### src/rtl/key_event_queue.sv
// rtl/key_event_queue.sv - debounced key pulses to a show-ahead FIFO of key codes
// Define KEY_DBL_EN to tag repeated presses of one key inside DBL_TIME as double presses.
module key_event_queue #(
   parameter int KEY_W    = 4,
   parameter int CODE_W   = 2,
   parameter int AW       = 3,
   parameter int DBL_TIME = 25000000
) (
   input  logic              clk,
   input  logic              rst_n,
   input  logic [KEY_W-1:0]  key_vld,
   output logic              evt_vld,
   input  logic              evt_rdy,
   output logic [CODE_W-1:0] evt_code,
   output logic              evt_dbl,
   output logic [AW:0]       evt_cnt,
   output logic              ovf,
   input  logic              ovf_clr
);
   localparam int DEPTH = 1 << AW;
`ifdef KEY_DBL_EN
   localparam int EW = CODE_W + 1;
   localparam int TW = $clog2(DBL_TIME + 1);
`else
   localparam int EW = CODE_W;
`endif

   logic [KEY_W-1:0]  pend_q, pend_d, sel, grant;
   logic [CODE_W-1:0] grant_code;
   logic [EW-1:0]     mem_q [DEPTH];
   logic [EW-1:0]     mem_d [DEPTH];
   logic [AW:0]       wr_ptr_q, wr_ptr_d, rd_ptr_q, rd_ptr_d, cnt_q, cnt_d;
   logic              ovf_q, ovf_d;
   logic [EW-1:0]     wr_ent, head;
   logic              full, push, pop;

   // Scan from the top so the lowest pending key ends up selected.
   always_comb begin
      sel        = '0;
      grant_code = '0;
      for (int i = KEY_W - 1; i >= 0; i--) begin
         if (pend_q[i]) begin
            sel        = '0;
            sel[i]     = 1'b1;
            grant_code = CODE_W'(i);
         end
      end
   end

   assign full  = (cnt_q == (AW+1)'(DEPTH));
   assign pop   = evt_vld & evt_rdy;
   assign push  = (|pend_q) & (~full | pop);
   assign grant = push ? sel : '0;

`ifdef KEY_DBL_EN
   logic [TW-1:0]     tmr_q, tmr_d;
   logic [CODE_W-1:0] last_q, last_d;
   logic              dbl_hit;

   // tmr_q holds (cycles since last grant - 1), so a gap of exactly DBL_TIME is not a double.
   always_comb begin
      dbl_hit = (tmr_q < TW'(DBL_TIME - 1)) && (grant_code == last_q);
      tmr_d   = tmr_q;
      last_d  = last_q;
      if (push) begin
         tmr_d  = '0;
         last_d = grant_code;
      end else if (tmr_q < TW'(DBL_TIME)) begin
         tmr_d = tmr_q + TW'(1);
      end
   end

   always_ff @(posedge clk or negedge rst_n) begin
      if (!rst_n) begin
         tmr_q  <= TW'(DBL_TIME);
         last_q <= '0;
      end else begin
         tmr_q  <= tmr_d;
         last_q <= last_d;
      end
   end

   assign wr_ent  = {dbl_hit, grant_code};
   assign evt_dbl = head[EW-1];
`else
   logic unused_dbl_time;
   assign unused_dbl_time = |DBL_TIME;
   assign wr_ent  = grant_code;
   assign evt_dbl = 1'b0;
`endif

   always_comb begin
      pend_d   = (pend_q & ~grant) | key_vld;
      mem_d    = mem_q;
      wr_ptr_d = wr_ptr_q;
      rd_ptr_d = rd_ptr_q;
      cnt_d    = cnt_q;
      ovf_d    = ovf_q;
      if (push) begin
         mem_d[wr_ptr_q[AW-1:0]] = wr_ent;
         wr_ptr_d                = wr_ptr_q + (AW+1)'(1);
      end
      if (pop) begin
         rd_ptr_d = rd_ptr_q + (AW+1)'(1);
      end
      if (push && !pop) begin
         cnt_d = cnt_q + (AW+1)'(1);
      end else if (pop && !push) begin
         cnt_d = cnt_q - (AW+1)'(1);
      end
      // A press on a key already pending and not granted now is merged away.
      if (|(key_vld & pend_q & ~grant)) begin
         ovf_d = 1'b1;
      end else if (ovf_clr) begin
         ovf_d = 1'b0;
      end
   end

   always_ff @(posedge clk or negedge rst_n) begin
      if (!rst_n) begin
         pend_q   <= '0;
         wr_ptr_q <= '0;
         rd_ptr_q <= '0;
         cnt_q    <= '0;
         ovf_q    <= 1'b0;
         for (int i = 0; i < DEPTH; i++) begin
            mem_q[i] <= '0;
         end
      end else begin
         pend_q   <= pend_d;
         wr_ptr_q <= wr_ptr_d;
         rd_ptr_q <= rd_ptr_d;
         cnt_q    <= cnt_d;
         ovf_q    <= ovf_d;
         mem_q    <= mem_d;
      end
   end

   assign head     = mem_q[rd_ptr_q[AW-1:0]];
   assign evt_code = head[CODE_W-1:0];
   assign evt_vld  = (cnt_q != '0);
   assign evt_cnt  = cnt_q;
   assign ovf      = ovf_q;

endmodule

### config.mk
export PLATFORM = asap7
export DESIGN_NAME = key_event_queue
export DESIGN_NICKNAME = d
export VERILOG_FILES = /design/src/rtl/key_event_queue.sv
export SDC_FILE = /design/constraint.sdc
export NUM_CORES = 1
export LEC_CHECK = 0
export ABC_AREA = 1
export ABC_CLOCK_PERIOD_IN_PS = 788
export BUFFER_PORTS_ARGS = -buffer_cell BUFx2_ASAP7_75t_R
export CAP_MARGIN = 20
export CORE_UTILIZATION = 45
export CORNER = TC
export CTS_BUF_LIST = BUFx16f_ASAP7_75t_R
export DETAILED_ROUTE_END_ITERATION = 10
export GPL_ROUTABILITY_DRIVEN = 1
export PLACE_DENSITY = 0.72
export SYNTH_ARGS = -nofsm -noshare
export SYNTH_HDL_FRONTEND = slang
export SYNTH_SLANG_ARGS = --single-unit
### constraint.sdc
# times in ps, capacitances in fF
create_clock -name clk -period 788 [get_ports clk]
set_input_delay 39.4 -clock clk [delete_from_list [all_inputs] [get_ports clk]]
set_output_delay 39.4 -clock clk [all_outputs]
set_load 10 [all_outputs]
Yosys cells after proc, flatten, opt, wreduce, memory -nomap -nowiden
Cells that the tools add are included.
{"block": "op_classes", "n_addsub": 4, "eq_ne": 1, "magnitude_cmp": 3, "mux": 19, "bitwise": 11, "n_reduce_logical": 10}
{"cell": "two-way mux 4 bit", "count": 7}
{"cell": "bitwise mux 16 bit", "count": 1}
{"cell": "two-way mux 2 bit", "count": 7}
{"cell": "adder 4 x 1 -> 4 bit (second input constant)", "count": 3}
{"cell": "bitwise AND 4 bit", "count": 3}
{"cell": "greater-or-equal comparator 4 bit (second input constant)", "count": 2}
{"cell": "inverter 3 -> 4 bit", "count": 2}
{"cell": "OR reduction 4 bit", "count": 2}
{"cell": "binary-select mux 2 bit (select 3 bit)", "count": 1}
{"cell": "demux 2 bit (select 3 bit)", "count": 1}
{"cell": "== test 4 bit (second input constant)", "count": 1}
{"cell": "< comparator 4 x 1 -> 1 bit (second input constant)", "count": 1}
{"cell": "inverter 4 bit", "count": 1}
{"cell": "bitwise OR 4 bit", "count": 1}
{"cell": "nonzero test 2 bit", "count": 2}
{"cell": "nonzero test 4 bit", "count": 1}
{"cell": "subtractor 4 x 1 -> 4 bit (second input constant)", "count": 1}
{"cell": "logical AND 1 bit", "count": 3}
{"cell": "bitwise AND 1 bit", "count": 2}
{"cell": "zero test 1 bit", "count": 2}
{"cell": "two-way mux 1 bit", "count": 2}
{"cell": "inverter 1 bit", "count": 1}
{"cell": "bitwise OR 1 bit", "count": 1}
{"block": "totals", "regBits": 33, "output_inout_bits": 9, "wordCells": 61}

Logic depth before layout (Yosys ltp)
{"block": "depth", "word_depth": 9, "depth_mapped": 11}

Least setup slack after synthesis
Ideal clock, no wire load.
{"block": "synth_timing", "path_kind": "reg2reg", "startpoint": "register cnt_q[0] (netlist: evt_cnt[0])", "endpoint": "register cnt_q[2] (netlist: evt_cnt[2])", "path_buffers": 1, "stages_incl_launch_ff": 11, "t_required_ps": 768.2, "path_slack_ps": 433.9, "t_arrival_ps": 334.3, "setup_time_ps": 19.8, "path_cell_list": "DFFASRHQNx1 > INVx4 > NOR2x2 > AOI21x1 > BUFx6f > AND2x2 > FAx1 > INVx1 > AOI21x1 > NOR2x1 > XOR2x2"}
{"block": "synth_between", "elab_chain_len": 7, "elab_cells_between_ends": 15, "cone_classes": "2 x add/sub; 1 x eq/ne; 2 x mux; 4 x bitwise; 6 x reduce/logical"}
{"element": "start, declared", "line_no": "32", "text": "logic [AW:0] wr_ptr_q, wr_ptr_d, rd_ptr_q, rd_ptr_d, cnt_q, cnt_d;"}
{"element": "start signal, assigned", "line_no": "133", "text": "cnt_q <= cnt_d;"}
{"element": "nonzero test 4 bit / == test 4 bit (equally long branches)", "line_no": "141, 50"}
{"element": "bitwise AND 1 bit / inverter 1 bit (equally long branches)", "line_no": "51, 52"}
{"element": "bitwise OR 1 bit", "line_no": "52", "text": "assign push = (|pend_q) & (~full | pop);"}
{"element": "bitwise AND 1 bit", "line_no": "52"}
{"element": "zero test 1 bit", "line_no": "108", "text": "end else if (pop && !push) begin"}
{"element": "logical AND 1 bit", "line_no": "108"}
{"element": "nonzero test 2 bit (no source line)"}
Several ways; a longest one is shown, not always the timed one. The select of a mux whose other input is x is not followed.
A chain may end at the register's enable or synchronous reset.

Worst setup path in the final report
{"block": "layout_timing", "startpoint": "register cnt_q[1] (netlist: evt_cnt[1])", "endpoint": "register cnt_q[2] (netlist: evt_cnt[2])"}
Same word-level chain as after synthesis.

==> impl_metrics.ini <==
[setup_path]
crit_family = simple AND/OR/NAND/NOR gates
path_cells = NAND2x1 -> NOR2x2 -> AOI21x1 -> AND2x2 -> FAx1 -> AOI21x1 -> NOR2x1 -> XOR2x2
endpoint_kind = flop
cpMostUsedCell = AOI21x1
worstSetupPathType = reg -> reg
r2r_cells = 8
crit_path_start_kind = flop
rrSetupSlack_ps = 421
critPathMaxStageDelay_ps = 84
cp-endpoint = evt_cnt[2]
cp.depth = 8
crit_path_top_delay_cell = DFFASRHQNx1
path_buf_inv = 0
arrival_ps = 389
crit_path_max_fanout = 12
crit_start = evt_cnt[1]
worstReg2RegEnd = evt_cnt[2]
critPathRequiredTime_ps = 810
timing.rr.start = evt_cnt[1]

[synth]
synth_top_cell_by_area = DFFASRHQNx1
yosys-top-cells-area = DFFASRHQNx1 (44%), AO21x1 (8.1%), NAND2x1 (8.1%)
synth_cells = 195
synth-seq-cells = 31
synthArstFlopShare = 1.00
synth.avg_cell_area_sq_um = 0.138
synth.distinct_cells = 27
synth_common_cells = DFFASRHQNx1 (31), INVx1 (31), AO21x1 (25), NAND2x1 (25), OR3x1 (16)
synth_area_sq_um = 27.0
ys_warn_count = 1
synth_ff_type = DFFASRHQNx1
yosysTopAreaCellShare = 0.436
seq_area_frac_synth = 0.436

[timing]
finClkSkew_ps = 1.73
drv_slew = 0
max_freq_ghz = 2.73
tightest_slew_ps = 138
relSlewSlack = 0.569
hold_viol = 0
rsz0062_at_grt = false
final.setup.tns_ps = 0
timing.hold.ws_ps = 21.4
setup_viol = 0
min_period_over_period = 0.466
period_needed_ps = 367

[floorplan]
core_area_sq_um = 58.0
die_h_um = 9.74
dieArea_sq_um = 94.9
io_pins = 17
row_count = 28
initial_core_util = 0.465
die_w_um = 9.74

[global_route]
grt_pass1_wl_um = 715
grt_start_max_net_pins = 32
grtUsageTotal = 0.0585
overflow = 0
grt_pass1_vias = 1577

[detailed_routing]
route.detailed.drc = 0
vias = 1749
ant_nets = 0
viasPerCell = 5.85
drtIter0Drc = 33
routed-wl-m3_um = 217
dr_wl_m4_um = 24
wire_per_inst_um = 1.41
wl_um = 422
dr.pass1.iters = 2
drt-m2-wl_um = 161

[layout]
drive_gt1_frac = 0.173
num-nets-final = 251
fillers = 313
area_growth_pct = 19.6
diodes = 0

[cts]
clk_latency_ps = 39
ctsRootBufferMaster = BUFx16f
cts_hold_buf = 0
cts.sinks = 31
path_clk_slew_ps = 9
cts_setup_buffers = 0
numCtsBuffers = 5
cts_max_level = 2
clk_path_buf_depth = 2
post_cts_resized = 0
cts_tree = built

[power]
powerDensity_nw_per_um2 = 9250
ir_drop_uv = 1860
p_leak_nw = 19.7

[placed_design]
place_congestion = 0.524
port_buffers = 15
dp_hpwl_um = 321

[hold_path]
min_path_type = in -> async

[run]
drv_cap = 0

[run_status]
status = finished clean
-- flip-flops by register name (all words and copies together), names as in the netlist --
signal	cells
mem_q	16
rd_ptr_q	3
evt_cnt	4
pend_q	4
ovf	1
wr_ptr_q	3
-- area by class of cell --
class	instances	area, sq um	share of cell area
multi-input cells	124	13.1	0.407
flip-flops and latches	31	11.8	0.364
well taps	56	1.63	0.0506
clock buffers	5	1.60	0.0497
inverters	33	1.50	0.0465
tie cells	32	1.40	0.0434
repair buffers	15	1.09	0.0339
clock inverters	3	0.160	0.00497
-- where the power goes --
group          switching, mW  internal (mW)
Combinational         0.0876         0.0543
Sequential            0.0206         0.0712
Clock                 0.0204         0.0445
-- cells by family (layout without fill, tap and decap cells) --
logic type      Yosys count  after routing  synth area share
flops                    31             31             0.436
fa+ha+maj                 1              1           0.00757
other cells               2             32           0.00324
buf+inv                  38             56            0.0746
simple gates             68             68             0.248
compound gates           47             47             0.182
xor+xnor                  8              8            0.0486
-- how the worst min path moves through the flow --
stage	slack (ps)	cells after the start	to	start
after floorplan	18	0	evt_cnt[0]	rst_n
after global placement	65	2	pend_q[1]	key_vld[1]
after detailed placement	66	2	pend_q[1]	key_vld[1]
after CTS	24	2	pend_q[1]	key_vld[1]
after global routing	25	2	pend_q[1]	key_vld[1]
final	21	1	evt_cnt[0]	rst_n
-- layout by cell type (no fill, tap or decap), types with 3 or more instances in the layout --
cell type    synthesis  final
INVx1               31     32
INVx2                1      3
NOR2x1               8      8
AND2x2               3      3
OR3x1               16     16
AO221x1              4      4
NAND3x1              6      6
AOI21x1             11     11
BUFx2                3     15
NAND2x1             25     25
TIEHIx1              1     31
OAI21x1              4      4
BUFx16f              0      5
DFFASRHQNx1         31     31
XOR2x2               6      6
AO21x1              25     25
AND3x1               3      3
-- per-stage QoR --
step / setup slack, ps / util / cells / total power, mW / cell area [sq um]
floorplan: 434 / - / 225 / 0.216 / 28.3
global placement: 428 / 0.526 / 291 / 0.233 / 30.5
detailed placement: 423 / 0.526 / 291 / 0.234 / 30.5
CTS: 422 / 0.557 / 299 / 0.300 / 32.3
global route: 409 / 0.557 / 299 / 0.309 / 32.3
finish: 421 / 0.557 / 299 / 0.299 / 32.3
-- per-layer routing --
layer / track usage / part of all wire / vias up
M1: - / - / 684
M2: 0.130 / 0.38 / 971
M3: 0.114 / 0.51 / 73
M4: 0.0156 / 0.057 / 21
M5: 0.0268 / 0.043 / 0
M6: 0 / 0 / 0
M7: 0 / 0 / -
Note: power is estimated with default switching activity, not from simulation.
